==> src/rtl/uart_wb_bridge_pkg.sv <==
// uart_wb_bridge_pkg: command codes and FSM state encoding shared by the bridge
package uart_wb_bridge_pkg;
  localparam logic [7:0] CMD_READ  = 8'h01;
  localparam logic [7:0] CMD_WRITE = 8'h02;
  localparam logic [7:0] RESP_WACK = 8'h06;
  typedef enum logic [2:0] {IDLE, ADDR, DATA, BUS, RESP} state_t;
endpackage

==> src/rtl/uart_wb_bridge.sv <==
// uart_wb_bridge: parses UART command packets into single Wishbone transactions
module uart_wb_bridge
  import uart_wb_bridge_pkg::*;
#(
  parameter int AW = 16,
  parameter int DW = 32,
  parameter int TO_WIDTH = 20
) (
  input  logic          clk,
  input  logic          rst,
  input  logic [7:0]    rx_data,
  input  logic          rx_stb,
  output logic [7:0]    tx_data,
  output logic          tx_valid,
  input  logic          tx_ack,
  output logic [AW-1:0] wb_addr,
  output logic [DW-1:0] wb_wdata,
  output logic          wb_we,
  output logic          wb_cyc,
  input  logic [DW-1:0] wb_rdata,
  input  logic          wb_ack,
  output logic          err_stb
);
  localparam int AB = AW / 8;
  localparam int DB = DW / 8;
  state_t state;
  logic [7:0] cnt;
  logic [TO_WIDTH-1:0] to;
  logic is_wr;
  logic [DW-1:0] rsp;
  // response bytes leave from the top of a shift register
  assign tx_data = rsp[DW-1 -: 8];
  always_ff @(posedge clk or posedge rst) begin
    if (rst) begin
      state    <= IDLE;
      cnt      <= '0;
      to       <= '0;
      is_wr    <= 1'b0;
      rsp      <= '0;
      tx_valid <= 1'b0;
      wb_addr  <= '0;
      wb_wdata <= '0;
      wb_we    <= 1'b0;
      wb_cyc   <= 1'b0;
      err_stb  <= 1'b0;
    end else begin
      err_stb <= 1'b0;
      to <= (rx_stb || !(state == ADDR || state == DATA)) ? '0 : to + 1'b1;
      case (state)
        IDLE: if (rx_stb) begin
          if (rx_data == CMD_READ || rx_data == CMD_WRITE) begin
            state <= ADDR;
            cnt   <= 8'(AB - 1);
            is_wr <= rx_data == CMD_WRITE;
          end else err_stb <= 1'b1;
        end
        ADDR, DATA: if (rx_stb) begin
          if (state == ADDR) wb_addr <= AW'({wb_addr, rx_data});
          else wb_wdata <= DW'({wb_wdata, rx_data});
          cnt <= cnt - 1'b1;
          if (cnt == 0) begin
            if (state == ADDR && is_wr) begin
              state <= DATA;
              cnt   <= 8'(DB - 1);
            end else begin
              state  <= BUS;
              wb_cyc <= 1'b1;
              wb_we  <= is_wr;
            end
          end
        end else if (&to) begin
          state   <= IDLE;
          err_stb <= 1'b1;
        end
        BUS: begin
          err_stb <= rx_stb;
          if (wb_ack) begin
            wb_cyc   <= 1'b0;
            wb_we    <= 1'b0;
            tx_valid <= 1'b1;
            state    <= RESP;
            rsp      <= is_wr ? DW'(RESP_WACK) << (DW - 8) : wb_rdata;
            cnt      <= is_wr ? 8'd0 : 8'(DB - 1);
          end
        end
        RESP: begin
          err_stb <= rx_stb;
          if (tx_ack) begin
            rsp <= rsp << 8;
            cnt <= cnt - 1'b1;
            if (cnt == 0) begin
              tx_valid <= 1'b0;
              state    <= IDLE;
            end
          end
        end
        default: state <= IDLE;
      endcase
    end
  end
endmodule

==> config.mk <==
export PLATFORM = asap7
export DESIGN_NAME = uart_wb_bridge
export DESIGN_NICKNAME = d
export VERILOG_FILES = /design/src/rtl/uart_wb_bridge_pkg.sv /design/src/rtl/uart_wb_bridge.sv
export SDC_FILE = /design/constraint.sdc
export NUM_CORES = 1
export LEC_CHECK = 0
export BUFFER_PORTS_ARGS = -buffer_cell BUFx2_ASAP7_75t_R
export CORE_MARGIN = 1.2
export CORE_UTILIZATION = 58
export CORNER = TC
export CTS_CLUSTER_DIAMETER = 50
export CTS_CLUSTER_SIZE = 10
export DETAILED_ROUTE_END_ITERATION = 10
export GPL_TIMING_DRIVEN = 0
export PLACE_DENSITY = 0.84
export SLEW_MARGIN = 20
export SYNTH_ARGS = -nofsm -noshare
export SYNTH_HDL_FRONTEND = slang
export SYNTH_SLANG_ARGS = --single-unit
export TNS_END_PERCENT = 50
==> constraint.sdc <==
# times in ps, capacitances in fF
create_clock -name clk -period 600 [get_ports clk]
set_clock_uncertainty 10 [all_clocks]
set_input_delay 60 -clock clk [delete_from_list [all_inputs] [get_ports clk]]
set_output_delay 60 -clock clk [all_outputs]
set_load 2 [all_outputs]
==> asap7_excerpts/config.mk <==
# Some lines of asap7/config.mk
# The design's config.mk overrides what is set with ?=.
export DONT_USE_CELLS          = *x1p*_ASAP7* *xp*_ASAP7*
export DONT_USE_CELLS          += SDF* ICG*
export PLACE_DENSITY ?= 0.60
export MIN_ROUTING_LAYER       ?= M2
export MIN_CLK_ROUTING_LAYER   ?= M4
export MAX_ROUTING_LAYER       ?= M7
==> asap7_excerpts/tech.lef <==
# Some lines of asap7/lef/asap7_tech_1x_201209.lef
LAYER M2
  TYPE ROUTING ;
  DIRECTION HORIZONTAL ;
  WIDTH 0.018 ;
  PITCH 0.045 0.036 ;
END M2
LAYER M3
  TYPE ROUTING ;
  DIRECTION VERTICAL ;
  PITCH 0.036 ;
  WIDTH 0.018 ;
END M3
LAYER M4
  TYPE ROUTING ;
  DIRECTION HORIZONTAL ;
  PITCH 0.048 ;
  WIDTH 0.024 ;
END M4
LAYER M5
  TYPE ROUTING ;
  DIRECTION VERTICAL ;
  PITCH 0.048 ;
  WIDTH 0.024 ;
END M5
LAYER M6
  TYPE ROUTING ;
  DIRECTION HORIZONTAL ;
  PITCH 0.064 ;
  WIDTH 0.032 ;
END M6
LAYER M7
  TYPE ROUTING ;
  DIRECTION VERTICAL ;
  PITCH 0.064 ;
  WIDTH 0.032 ;
  TYPE ROUTING ;
  DIRECTION VERTICAL ;
END M7
# Some lines of asap7/lef/asap7sc7p5t_28_R_1x_220121a.lef
SITE asap7sc7p5t
  CLASS CORE ;
  SIZE 0.054 BY 0.270 ;
END asap7sc7p5t
==> asap7_excerpts/setRC.tcl <==
# Some lines of asap7/setRC.tcl
# Resistance in kohm and capacitance in fF, per um of wire. Final timing uses extracted values instead.
set_layer_rc -layer M2 -resistance 4.62311E-02 -capacitance 1.84542E-01
set_layer_rc -layer M3 -resistance 3.63251E-02 -capacitance 1.53955E-01
set_layer_rc -layer M4 -resistance 2.03083E-02 -capacitance 1.89434E-01
set_layer_rc -layer M5 -resistance 1.93005E-02 -capacitance 1.71593E-01
set_layer_rc -layer M6 -resistance 1.18619E-02 -capacitance 1.76146E-01
set_layer_rc -layer M7 -resistance 1.25311E-02 -capacitance 1.47030E-01
set_wire_rc -signal -resistance 3.23151E-02 -capacitance 1.73323E-01
set_wire_rc -clock -resistance 5.13971E-02 -capacitance 1.44549E-01
==> asap7_excerpts/cells.lib <==
/* Parts of the Liberty data used for synthesis and timing (excerpt, values as in the source).
   Cells: for some kinds of gate, the type with the most instances after synthesis of run 1. It also
   covers part of the worst setup path after synthesis of run 1. Some of that path's arcs have their
   delay table, in full. Where several tables fit an arc's edges, the slowest sets its delay; tables
   that set no delay on this path are left out. Further tables are examples, with their first few
   index points only. Units and nominal conditions, the same in each file, are given once.
   Everything else is left out. */
/* asap7/lib/NLDM/asap7sc7p5t_INVBUF_RVT_TT_nldm_220122.lib.gz */
library (asap7sc7p5t_INVBUF_RVT_TT_nldm_211120) {
  delay_model : table_lookup;
  capacitive_load_unit (1,ff);
  leakage_power_unit : "1pW";
  time_unit : "1ps";
  voltage_unit : "1V";
  input_threshold_pct_fall : 50;
  input_threshold_pct_rise : 50;
  nom_temperature : 25;
  nom_voltage : 0.7;
  output_threshold_pct_fall : 50;
  output_threshold_pct_rise : 50;
  slew_lower_threshold_pct_fall : 10;
  slew_lower_threshold_pct_rise : 10;
  slew_upper_threshold_pct_fall : 90;
  slew_upper_threshold_pct_rise : 90;
  operating_conditions (PVT_0P7V_25C) {
    process : 1;
    temperature : 25;
    voltage : 0.7;
  }
  cell (INVx1_ASAP7_75t_R) {
    area : 0.04374;
    leakage_power () {
      value : 51.1588;
    }
    pin (Y) {
      direction : output;
      function : "!A";
      max_capacitance : 46.08;
    }
    pin (A) {
      direction : input;
      capacitance : 0.619928;
    }
  }
}
/* asap7/lib/NLDM/asap7sc7p5t_OA_RVT_TT_nldm_211120.lib.gz */
library (asap7sc7p5t_OA_RVT_TT_nldm_211120) {
  lu_table_template (delay_template_7x7_x1) {
    variable_1 : input_net_transition;
    variable_2 : total_output_net_capacitance;
  }
  cell (OA211x2_ASAP7_75t_R) {
    area : 0.11664;
    pin (Y) {
      direction : output;
      function : "(A1 * B * C) + (A2 * B * C)";
      max_capacitance : 92.16;
      timing () {
        related_pin : "B";
        timing_sense : positive_unate;
        timing_type : combinational;
        when : "(A1 * !A2 * C)";
        cell_rise (delay_template_7x7_x1) {
          index_1 ("5, 10, 20, 40, 80, 160, 320");
          index_2 ("1.44, 2.88, 5.76, 11.52, 23.04, 46.08, 92.16");
          values ( \
            "26.8818, 31.0281, 37.9467, 50.1632, 73.3095, 118.95, 209.947", \
            "28.1596, 32.3016, 39.224, 51.4423, 74.5994, 120.24, 211.237", \
            "30.5514, 34.6914, 41.607, 53.8302, 76.9886, 122.632, 213.629", \
            "35.2752, 39.3389, 46.2939, 58.5393, 81.6918, 127.335, 218.341", \
            "41.9264, 46.1961, 53.2508, 65.6439, 88.9359, 134.556, 225.561", \
            "51.2386, 55.7007, 62.8966, 75.3575, 98.6888, 144.629, 235.633", \
            "61.6495, 66.6284, 74.2375, 86.9493, 110.284, 155.894, 247.075" \
          );
        }
      }
    }
    pin (A1) {
      direction : input;
      capacitance : 0.488092;
    }
    pin (A2) {
      direction : input;
      capacitance : 0.516908;
    }
    pin (B) {
      direction : input;
      capacitance : 0.393812;
    }
    pin (C) {
      direction : input;
      capacitance : 0.404454;
    }
  }
}
/* asap7/lib/NLDM/asap7sc7p5t_SEQ_RVT_TT_nldm_220123.lib */
library (asap7sc7p5t_SEQ_RVT_TT_nldm_220123) {
  lu_table_template (delay_template_7x7) {
    variable_1 : input_net_transition;
    variable_2 : total_output_net_capacitance;
  }
  power_lut_template (passive_power_template_7x1) {
    variable_1 : input_transition_time;
  }
  cell (DFFASRHQNx1_ASAP7_75t_R) {
    area : 0.37908;
    leakage_power () {
      value : 288.555;
    }
    pin (QN) {
      direction : output;
      function : "IQN";
      max_capacitance : 46.08;
      timing () {
        related_pin : "CLK";
        timing_sense : non_unate;
        timing_type : rising_edge;
        cell_fall (delay_template_7x7) {
          index_1 ("5, 10, 20, 40, 80, 160, 320");
          index_2 ("0.72, 1.44, 2.88, 5.76, 11.52, 23.04, 46.08");
          values ( \
            "52.3163, 58.133, 67.2161, 80.6453, 102.26, 141.037, 216.121", \
            "54.0278, 59.8579, 68.9454, 82.3745, 103.994, 142.767, 217.848", \
            "57.3852, 63.2169, 72.3062, 85.7377, 107.359, 146.133, 221.215", \
            "63.0432, 68.8819, 77.9739, 91.4094, 113.046, 151.79, 226.828", \
            "71.2421, 77.1001, 86.1947, 99.6339, 121.274, 160.028, 235.072", \
            "82.509, 88.3227, 97.4044, 110.844, 132.466, 171.227, 246.26", \
            "97.6352, 103.419, 112.47, 125.896, 147.549, 186.348, 261.403" \
          );
        }
      }
    }
    pin (CLK) {
      direction : input;
      capacitance : 0.462899;
      internal_power () {
        when : "(!D * !RESETN * !SETN * !QN)";
        rise_power (passive_power_template_7x1) {
          index_1 ("5, 10");
          values ( \
            "0.267014, 0.264108" \
          );
        }
      }
    }
    pin (D) {
      direction : input;
      capacitance : 0.561679;
    }
    pin (RESETN) {
      direction : input;
      capacitance : 0.73979;
    }
    pin (SETN) {
      direction : input;
      capacitance : 1.07945;
    }
    ff (IQN,IQNN) {
      clear : "!SETN";
      clocked_on : "CLK";
      next_state : "!D";
      preset : "!RESETN";
    }
  }
}
/* asap7/lib/NLDM/asap7sc7p5t_SIMPLE_RVT_TT_nldm_211120.lib.gz */
library (asap7sc7p5t_SIMPLE_RVT_TT_nldm_211120) {
  lu_table_template (delay_template_7x7_x1) {
    variable_1 : input_net_transition;
    variable_2 : total_output_net_capacitance;
  }
  cell (NAND2x1_ASAP7_75t_R) {
    area : 0.08748;
    leakage_power () {
      value : 91.2355;
    }
    pin (Y) {
      direction : output;
      function : "(!A) + (!B)";
      max_capacitance : 46.08;
    }
    pin (A) {
      direction : input;
      capacitance : 0.990183;
    }
    pin (B) {
      direction : input;
      capacitance : 0.990331;
    }
  }
  cell (OR3x2_ASAP7_75t_R) {
    area : 0.10206;
    pin (Y) {
      direction : output;
      function : "(A) + (B) + (C)";
      max_capacitance : 92.16;
      timing () {
        related_pin : "B";
        timing_sense : positive_unate;
        timing_type : combinational;
        cell_fall (delay_template_7x7_x1) {
          index_1 ("5, 10, 20, 40, 80, 160, 320");
          index_2 ("1.44, 2.88, 5.76, 11.52, 23.04, 46.08, 92.16");
          values ( \
            "34.2486, 38.3978, 45.0231, 56.0311, 75.8, 113.653, 188.683", \
            "35.4206, 39.5707, 46.188, 57.2336, 76.9991, 114.833, 189.881", \
            "37.7936, 41.9452, 48.5763, 59.6367, 79.4103, 117.25, 192.278", \
            "42.6835, 46.7935, 53.415, 64.4207, 84.1853, 122.031, 197.049", \
            "50.7643, 55.0868, 61.9103, 73.1987, 93.076, 130.97, 205.968", \
            "62.7933, 67.4338, 74.4996, 86.0082, 106.103, 144.356, 219.366", \
            "81.022, 86.0002, 93.5803, 105.477, 125.958, 164.139, 239.452" \
          );
        }
      }
    }
    pin (A) {
      direction : input;
      capacitance : 0.59146;
    }
    pin (B) {
      direction : input;
      capacitance : 0.551112;
    }
    pin (C) {
      direction : input;
      capacitance : 0.58047;
    }
  }
}
# Yosys cells after proc, flatten, opt, wreduce, memory -nomap -nowiden
# Cells that the tools add are included.
# op_classes
addsub	2
eq_ne	16
n_mux	42
n_bitwise	1
n_reduce_logical	21
# ops
cell	count
$mux 32	3
$pmux 32 s2	1
$mux 8	7
$pmux 8 s4	1
$mux 3	8
$add 20x1->20 const B	1
$mux 20	1
$reduce_and 20->1	1
$ne 2x2->1 const B	8
$mux 1	15
$pmux 3 s4	1
$reduce_and 3->1	4
$eq 8x1->1 const B	1
$eq 8x2->1 const B	1
$logic_not 8->1	1
$sub 8x1->8 const B	1
$reduce_and 7->1	1
$eq 3x2->1 const B	2
$ne 3x3->1 const B	2
$pmux 1 s2	3
$reduce_and 6->1	1
$reduce_and 5->1	1
$reduce_and 4->1	1
$reduce_bool 2->1	2
11 further kinds	14
# word_totals
reg_bits	116
in_bits	45
out_inout_bits	60
wordCells	93

# Longest topological paths before layout
# Gate-level depths: netlist of run 1.
# depth
depth_word	6
depth_mapped	8
mapped_depth_nobuf	6

# Worst setup path after synthesis of run 1
# OpenSTA, ideal clock, no wires.
# synth_timing
path_type	flip-flop to flip-flop
startpoint	register to[0]
endpoint	register to[19]
setup_ps	20.0
t_arrival_ps	319.4
required_ps	570.0
setup_slack_ps	250.6
stages_incl_launch_ff	7
n_path_buf	0
period_less_slack_ps	349.4
cell_sequence	DFFASRHQNx1 > OR5x1 > OR3x2 > OR5x1 > OR3x1 > NAND2x1 > OA211x2
# synth_via
elab_chain_len	2
# synth_lines
element	line_no	rtl
from (decl)	uart_wb_bridge.sv:28	logic [TO_WIDTH-1:0] to;
from (signal assigned)	uart_wb_bridge.sv:48	to <= (rx_stb || !(state == ADDR || state == DATA)) ? '0 : to + 1'b1;
$add 20x1->20	uart_wb_bridge.sv:48	
$mux 20	uart_wb_bridge.sv:48	
# No other way between the ends.
# A chain may end at the register's enable or synchronous reset.

# Final worst setup path of run 1
# Same ends and word-level chain as after synthesis.

# Cells and area after synthesis of run 1, for the excerpt's cell types
# synth_cell_usage
cell	count	total_area_um2
DFFASRHQNx1	116	43.973
INVx1	110	4.811
NAND2x1	59	5.161
OA211x2	25	2.916
OR3x2	1	0.102
types not in the excerpt (24)	287	28.518
all cells	598	85.483

# Worst setup path after synthesis of run 1, arc by arc
# OpenSTA, ideal clock, no wires.
# synth_path_start
path_type	flip-flop to flip-flop
launch_clk_at_ps	0.0
# synth_arcs
cell	pins	edge_in_out	input_slew_ps	load_cap_fF	cell_delay_ps	out_arrival_ps
DFFASRHQNx1	CLK to QN	rise to fall	0.0	3.59	68.8	68.8
OR5x1	A to Y	fall to fall	42.7	3.16	58.5	127.3
OR3x2	B to Y	fall to fall	33.4	4.68	49.3	176.6
OR5x1	D to Y	fall to fall	25.7	4.15	65.9	242.5
OR3x1	C to Y	fall to fall	39.8	1.53	38.8	281.3
NAND2x1	B to Y	fall to rise	18.0	0.39	11.1	292.5
OA211x2	B to Y	rise to rise	15.5	0.56	26.9	319.4
# synth_capture
t_arrival_ps	319.4
required_ps	570.0
setup_slack_ps	250.6

==> results of run 1 <==
-- cell usage in the layout (no fill, tap or decap), types with 11 or more instances in the layout --
cell type    instances
TIEHIx1            116
AO21x1              12
BUFx2              161
BUFx10              21
INVx1              109
AND2x2              16
OAI21x1             11
OR2x2               15
OA21x2              55
AOI21x1             27
AND3x1              48
AO32x1              12
NAND2x1             59
DFFASRHQNx1        116
OA211x2             25
-- metrics by stage --
step,hold slack [ps],instances,worst slack (ps)
after floorplan,45.05,713,219.4
after CTS,3.095,952,229.3
after detailed placement,47.19,906,232.7
final,5.791,952,227.3
after global routing,1.493,952,220.6
after global placement,46.87,904,128.9
-- area by class of cell --
cell class | count | area share, %
Buffer | 40 | 2.712
Inverter | 110 | 4.493
Tap cell | 88 | 2.375
Multi-Input combinational cell | 331 | 31.21
Timing Repair Buffer | 123 | 8.973
Tie cell | 116 | 4.696
Clock buffer | 27 | 4.777
Clock inverter | 1 | 0.06747
Sequential cell | 116 | 40.70
-- report_power, final --
| group | switching (W) | internal [W] | total, W |
|---|---|---|---|
| Clock | 0.0000867 | 0.000175 | 0.000262 |
| Sequential | 0.0000551 | 0.000320 | 0.000375 |
| Combinational | 0.000278 | 0.000252 | 0.000530 |
| Total | 0.000420 | 0.000748 | 0.00117 |
-- flip-flops by register name (all words and copies together) (netlist names) --
signal	cells
state	3
wb_cyc	1
rsp	32
wb_we	1
is_wr	1
tx_valid	1
to	20
wb_wdata	32
wb_addr	16
err_stb	1
cnt	8
-- routing by layer --
metal	vias up	track usage, %	part of all wire (%)
M1	2359	-	-
M4	97	3.199	12
M7	-	0	0
M5	0	3.456	4.1
M6	0	0	0
M2	3412	22.51	33
M3	471	20.78	51
-- path summary, 6_finish.rpt --
| check | start | endpoint | slack [ps] | cells after the start |
|---|---|---|---|---|
| setup / recovery | to[0]$_DFF_PP0_ | to[19]$_DFF_PP0_ | 227 | 6 |
| hold / removal | rx_stb | err_stb$_DFF_PP0_ | 6 | 2 |
| setup reg to reg | to[0]$_DFF_PP0_ | to[19]$_DFF_PP0_ | 227 | 6 |
| hold reg to reg | rsp[15]$_DFFE_PP0P_ | rsp[15]$_DFFE_PP0P_ | 47 | 1 |
| max in group asynchronous | rst | to[14]$_DFF_PP0_ | 449 | 6 |
| min in group asynchronous | rst | wb_wdata[31]$_DFFE_PP0P_ | 11 | 4 |
-- cells by family (layout without fill, tap and decap cells) --
logic type,Yosys count,after routing,synth area share [%]
flip-flops,116,116,51.44
other,1,116,0.05117
XOR/XNOR,10,10,1.876
buffers and inverters,150,301,9.057
AND/OR/NAND/NOR,171,171,18.25
AO/OA/AOI/OAI,150,150,19.32
-- synth_stat cells, drive strengths merged (3+ instances only) --
library cell and instances:
OR5 3, AND2 16, AND5 3, AND4 5, AND3 48, OR3 9, AO32 12, OA21 55
AOI21 27, AO221 3, OR4 6, XOR2 7, AO21 12, NAND2 59, OA211 25, NOR2 3
OR2 15, BUF 40, AO22 4, OAI21 11, XNOR2 3, DFFASRHQN 116, INV 110, NAND3 3
==> results.tsv, run 1 <==
metric	value	unit
Synth-to-Final Area Change	26.40	%
row cnt	44	
CP max stage cell	DFFASRHQNx1	
Startpoint Class	flip-flop	
crit-path leading delay family	simple AND/OR/NAND/NOR gates	
GP Congestion	0.5828	
post-route setup TNS	0	ps
clock slew at reported path FFs	13	ps
outcome	complete, no violations	
Max Cap Viol	0	
Total Die Area	211.4	sq um
Final ANT Viol Nets	0	
Final period util	62.12	%
Design Area, Final	108.1	sq um
WP data arrival	425	ps
crit-path cells	OR5x1, OR3x2, OR5x1, OR3x1, NAND2x1, OA211x2	
CTS tree	built	
critical path class	reg -> reg	
VDD IR max	2.900	mV
Synth area leaders	DFFASRHQNx1, OA21x2, NAND2x1, INVx1, AND3x1	
TritonCTS Buffers	17	
GRT Total Usage	10.20	%
area share of the largest cell type after synthesis	51.44	%
final slew viol count	0	
Post-DP Area	101.5	sq um
first-pass GRT wire length	2809	um
Worst EP required	652	ps
gr ovfl total	0	
post-cts resize count	0	
Post-Synthesis Cells	598	
Mapped Area	85.48	sq um
HP Class	in -> reg	
PwrDens	10810	mW/mm^2
Synth cell types	29	
Worst-Margin Slew	74.73	ps
CTS H-tree lvls	4	
Avg Cell Area, Syn	0.1429	sq um
FF+latch count, synth	116	
Setup Buffers After CTS	0	
Max Buffers Root-to-Sink	2	
WP buf/inv	0	
nets	900	
post-synth top area cell	DFFASRHQNx1	
M4 WL post-DR	206	um
Die X	14.54	um
fmax	2.683	GHz
YS warnings	1	
Vias	6339	
share of post-route cells with drive strength above 1	36.34	%
PortBufs	103	
power consumption	0.001168	W
fill count	669	
Slew headroom	76.65	%
number of global-route vias before repair	5965	
Pre-antenna DRT Iters	4	
ys flop type	DFFASRHQNx1	
RSZ-0062 raised after global routing	no	
core area	143.7	sq um
area of the multi-input gates	33.72	sq um
min Tclk post-route	372.7	ps
Worst Setup End Kind	flip-flop	
pin count of the biggest net entering global routing	51	
dpl hpwl	1291	um
clock root buffer master	BUFx4	
WL final	1731	um
Routed wire per std cell	1.818	um
share of synthesized registers carrying an async set or reset	100.0	%
# IOs	105	
Starting Density	59.49	%
cts hold-fix bufs	18	
# clock sinks	116	
most used cell, CP	OR5x1	
later-pin clock latency in the skew report	83	ps
final hold vios	0	
initial drt markers	196	
worst-path maximum fanout	7	
M3 WL	876	um
drt drc	0	
Seq. cell area	43.97	sq um
Vias/cell	6.659	
P_leak	78.60	nW
Ant. Diodes	0	
register area share after synthesis	51.44	%
Core Util, Final	75.19	%
DIE HEIGHT	14.54	um
M2 wire length	576	um
crit-path max cell delay	75	ps
final setup fails	0	
Power figures use the tool's default switching activity.
==> run 2: changes to the inputs <==
--- a/config.mk
+++ b/config.mk
@@ -7,13 +7,13 @@
 export LEC_CHECK = 0
 export BUFFER_PORTS_ARGS = -buffer_cell BUFx2_ASAP7_75t_R
 export CORE_MARGIN = 1.2
-export CORE_UTILIZATION = 58
+export CORE_UTILIZATION = 52
 export CORNER = TC
 export CTS_CLUSTER_DIAMETER = 50
 export CTS_CLUSTER_SIZE = 10
 export DETAILED_ROUTE_END_ITERATION = 10
 export GPL_TIMING_DRIVEN = 0
-export PLACE_DENSITY = 0.84
+export PLACE_DENSITY = 0.79
 export SLEW_MARGIN = 20
 export SYNTH_ARGS = -nofsm -noshare
 export SYNTH_HDL_FRONTEND = slang
==> constraint.sdc (replaced) <==
# times in ps, capacitances in fF
create_clock -name clk -period 320 [get_ports clk]
set_clock_uncertainty 10 [all_clocks]
set_input_delay 32 -clock clk [delete_from_list [all_inputs] [get_ports clk]]
set_output_delay 32 -clock clk [all_outputs]
set_load 2 [all_outputs]
==> results.tsv, run 2 (same netlist as run 1, synthesis figures left out) <==
metric	value	unit	change
fmax	3.060	GHz	+14%
R2R setup slack	-7	ps	-234 ps
leading cell type in the layout, fill and taps excluded	BUFx2		
GP Congestion	0.6016		+3.2%
Pre-antenna DRT Iters	4		unchanged
M2 wire length	622	um	+8.0%
fill count	784		+17%
Worst Setup End Kind	flip-flop		
M4 GRT Util	2.806	%	-0.39 points
share of post-route cells with drive strength above 1	42.16	%	+5.8 points
Worst Reg-to-Reg Cells	6		unchanged
M3 WL	978	um	+12%
dpl hpwl	1333	um	+3.2%
Worst-Margin Slew	154.7	ps	+80.00 ps
pre-CTS WS	-45.63	ps	-278.3 ps
VDD IR max	5.402	mV	+86%
outcome	finished with violations		
CP max stage cell	DFFASRHQNx1		
FF-to-FF Start	to[1]$_DFF_PP0_		
M2 GRT Util	22.38	%	-0.13 points
WL final	1895	um	+9.5%
Ant. Diodes	0		unchanged
# clock sinks	116		unchanged
crit-path max cell delay	60	ps	-15 ps
P_leak	86.83	nW	+10%
M4 WL post-DR	223	um	+8.3%
Max Cap Viol	0		unchanged
Worst EP required	373	ps	-280 ps
RSZ-0062 raised after global routing	yes		
drt drc	0		unchanged
Vias	6813		+7.5%
PwrDens	19420	mW/mm^2	+80%
core area	158.3	sq um	+10%
Most Crowded Layer GR	M2		
hold path depth	5		+3
HP Class	in -> reg		
clock root buffer master	BUFx4		
CTS tree	built		
commonest non-fill, non-tap cells in the layout	BUFx2, DFFASRHQNx1, TIEHIx1		
post-route setup TNS	-13.28	ps	-13.28 ps
final slew viol count	0		unchanged
worst-path maximum fanout	6		-1
biggest regs	rsp x32, wb_wdata x32, to x20		
pin count of the biggest net entering global routing	44		-14%
number of global-route vias before repair	6388		+7.1%
crit-path cells	OR5x1, OR3x2, OR5x1, BUFx3, XOR2x2, AND2x2		
TritonCTS Buffers	17		unchanged
PnR worst setup slack	-6.825	ps	-234.1 ps
Die X	15.22	um	+4.7%
violated checks	negative setup slack		
CTS H-tree lvls	4		unchanged
Synth-to-Final Area Change	33.86	%	
WP data arrival	380	ps	-45 ps
# IOs	105		unchanged
Vias/cell	6.576		-1.2%
gr ovfl total	0		unchanged
initial drt markers	154		-21%
most used cell, CP	OR5x1		
Starting Density	54.01	%	-5.5 points
GR Util M3	21.32	%	+0.55 points
Hold EP	wb_wdata[1]$_DFFE_PP0P_		
PortBufs	103		unchanged
first-pass GRT wire length	3050	um	+8.6%
final setup fails	2		+2
row cnt	46		+4.5%
Final period util	102.1	%	+40 points
Startpoint Class	flip-flop		
hold_sp	rx_data[1]		
nets	981		+9.0%
min Tclk post-route	326.8	ps	-45.89 ps
Final ANT Viol Nets	0		unchanged
GRT Total Usage	10.19	%	about the same
FF-to-FF End	to[17]$_DFF_PP0_		
later-pin clock latency in the skew report	83	ps	about the same
Routed wire per std cell	1.829	um	+0.60%
critical path class	reg -> reg		
DIE HEIGHT	15.22	um	+4.7%
Max Buffers Root-to-Sink	2		unchanged
final hold vios	0		unchanged
clock slew at reported path FFs	13	ps	about the same
Slew headroom	51.65	%	-25 points
Total Die Area	231.7	sq um	+9.6%
## run 2: final cells by class
type	count	area, sq um	share of cell area [%]
sequential	116	43.97	38.43
multi-input combinational	331	34.03	29.74
timing repair buffer	205	15.95	13.94
tie	116	5.074	4.434
inverter	110	4.884	4.269
clock buffer	24	4.549	3.976
buffer	39	3.047	2.663
tap	92	2.683	2.345
clock inverter	3	0.2333	0.2039
## run 2: report_power, final
part | internal (W) | switching [W]
combinational | 0.000520 | 0.000544
clock | 0.000292 | 0.000165
sequential | 0.000601 | 0.000100
## run 2: worst max-delay path, delay by kind of cell, from the launching register on
kind	cells	cell delay [ps]
and+or+nand+nor	4	177
DFF	1	60
xor gates and xnor gates	1	32
buffers and inverters	1	26
## run 2: metrics by stage
stage	instances	power (W)	cell area (sq um)	util [%]	hold WS [ps]
final	1036	0.002222	114.4	72.29	3.367
after global routing	1036	0.002296	114.4	72.29	0.6109
after detailed placement	910	0.001696	101.5	64.13	45.95
after floorplan	713	0.001481	90.53	-	30.36
after global placement	908	0.001677	100.7	63.63	46.84
after CTS	1027	0.002209	113.5	71.69	0.1215
## run 2: repair_timing
item / CTS / global route
hold buffers: 75 / 2
gates resized for setup: 10 / 5
setup buffers: 15 / 8
hold endpoints to repair: 83 / 3
setup endpoints to repair: 45 / 36
pin swaps: 6 / 8
## run 2: routing by layer
metal,part of all wire [%],up-vias
M2,33,3681
M7,0,-
M3,52,530
M5,3.7,0
M4,12,82
M1,-,2520
M6,0,0
## run 2: how the worst max path moves through the flow
| stage | from | to | slack [ps] | cells after the start |
|---|---|---|---|---|
| floorplan | to[0]$_DFF_PP0_ | to[19]$_DFF_PP0_ | -29 | 6 |
| CTS | to[4]$_DFF_PP0_ | to[17]$_DFF_PP0_ | -11 | 6 |
| finish | to[1]$_DFF_PP0_ | to[17]$_DFF_PP0_ | -7 | 6 |
| global route | to[1]$_DFF_PP0_ | to[19]$_DFF_PP0_ | -13 | 6 |
| detailed placement | to[0]$_DFF_PP0_ | to[19]$_DFF_PP0_ | -46 | 6 |
| global placement | to[0]$_DFF_PP0_ | to[19]$_DFF_PP0_ | -44 | 6 |
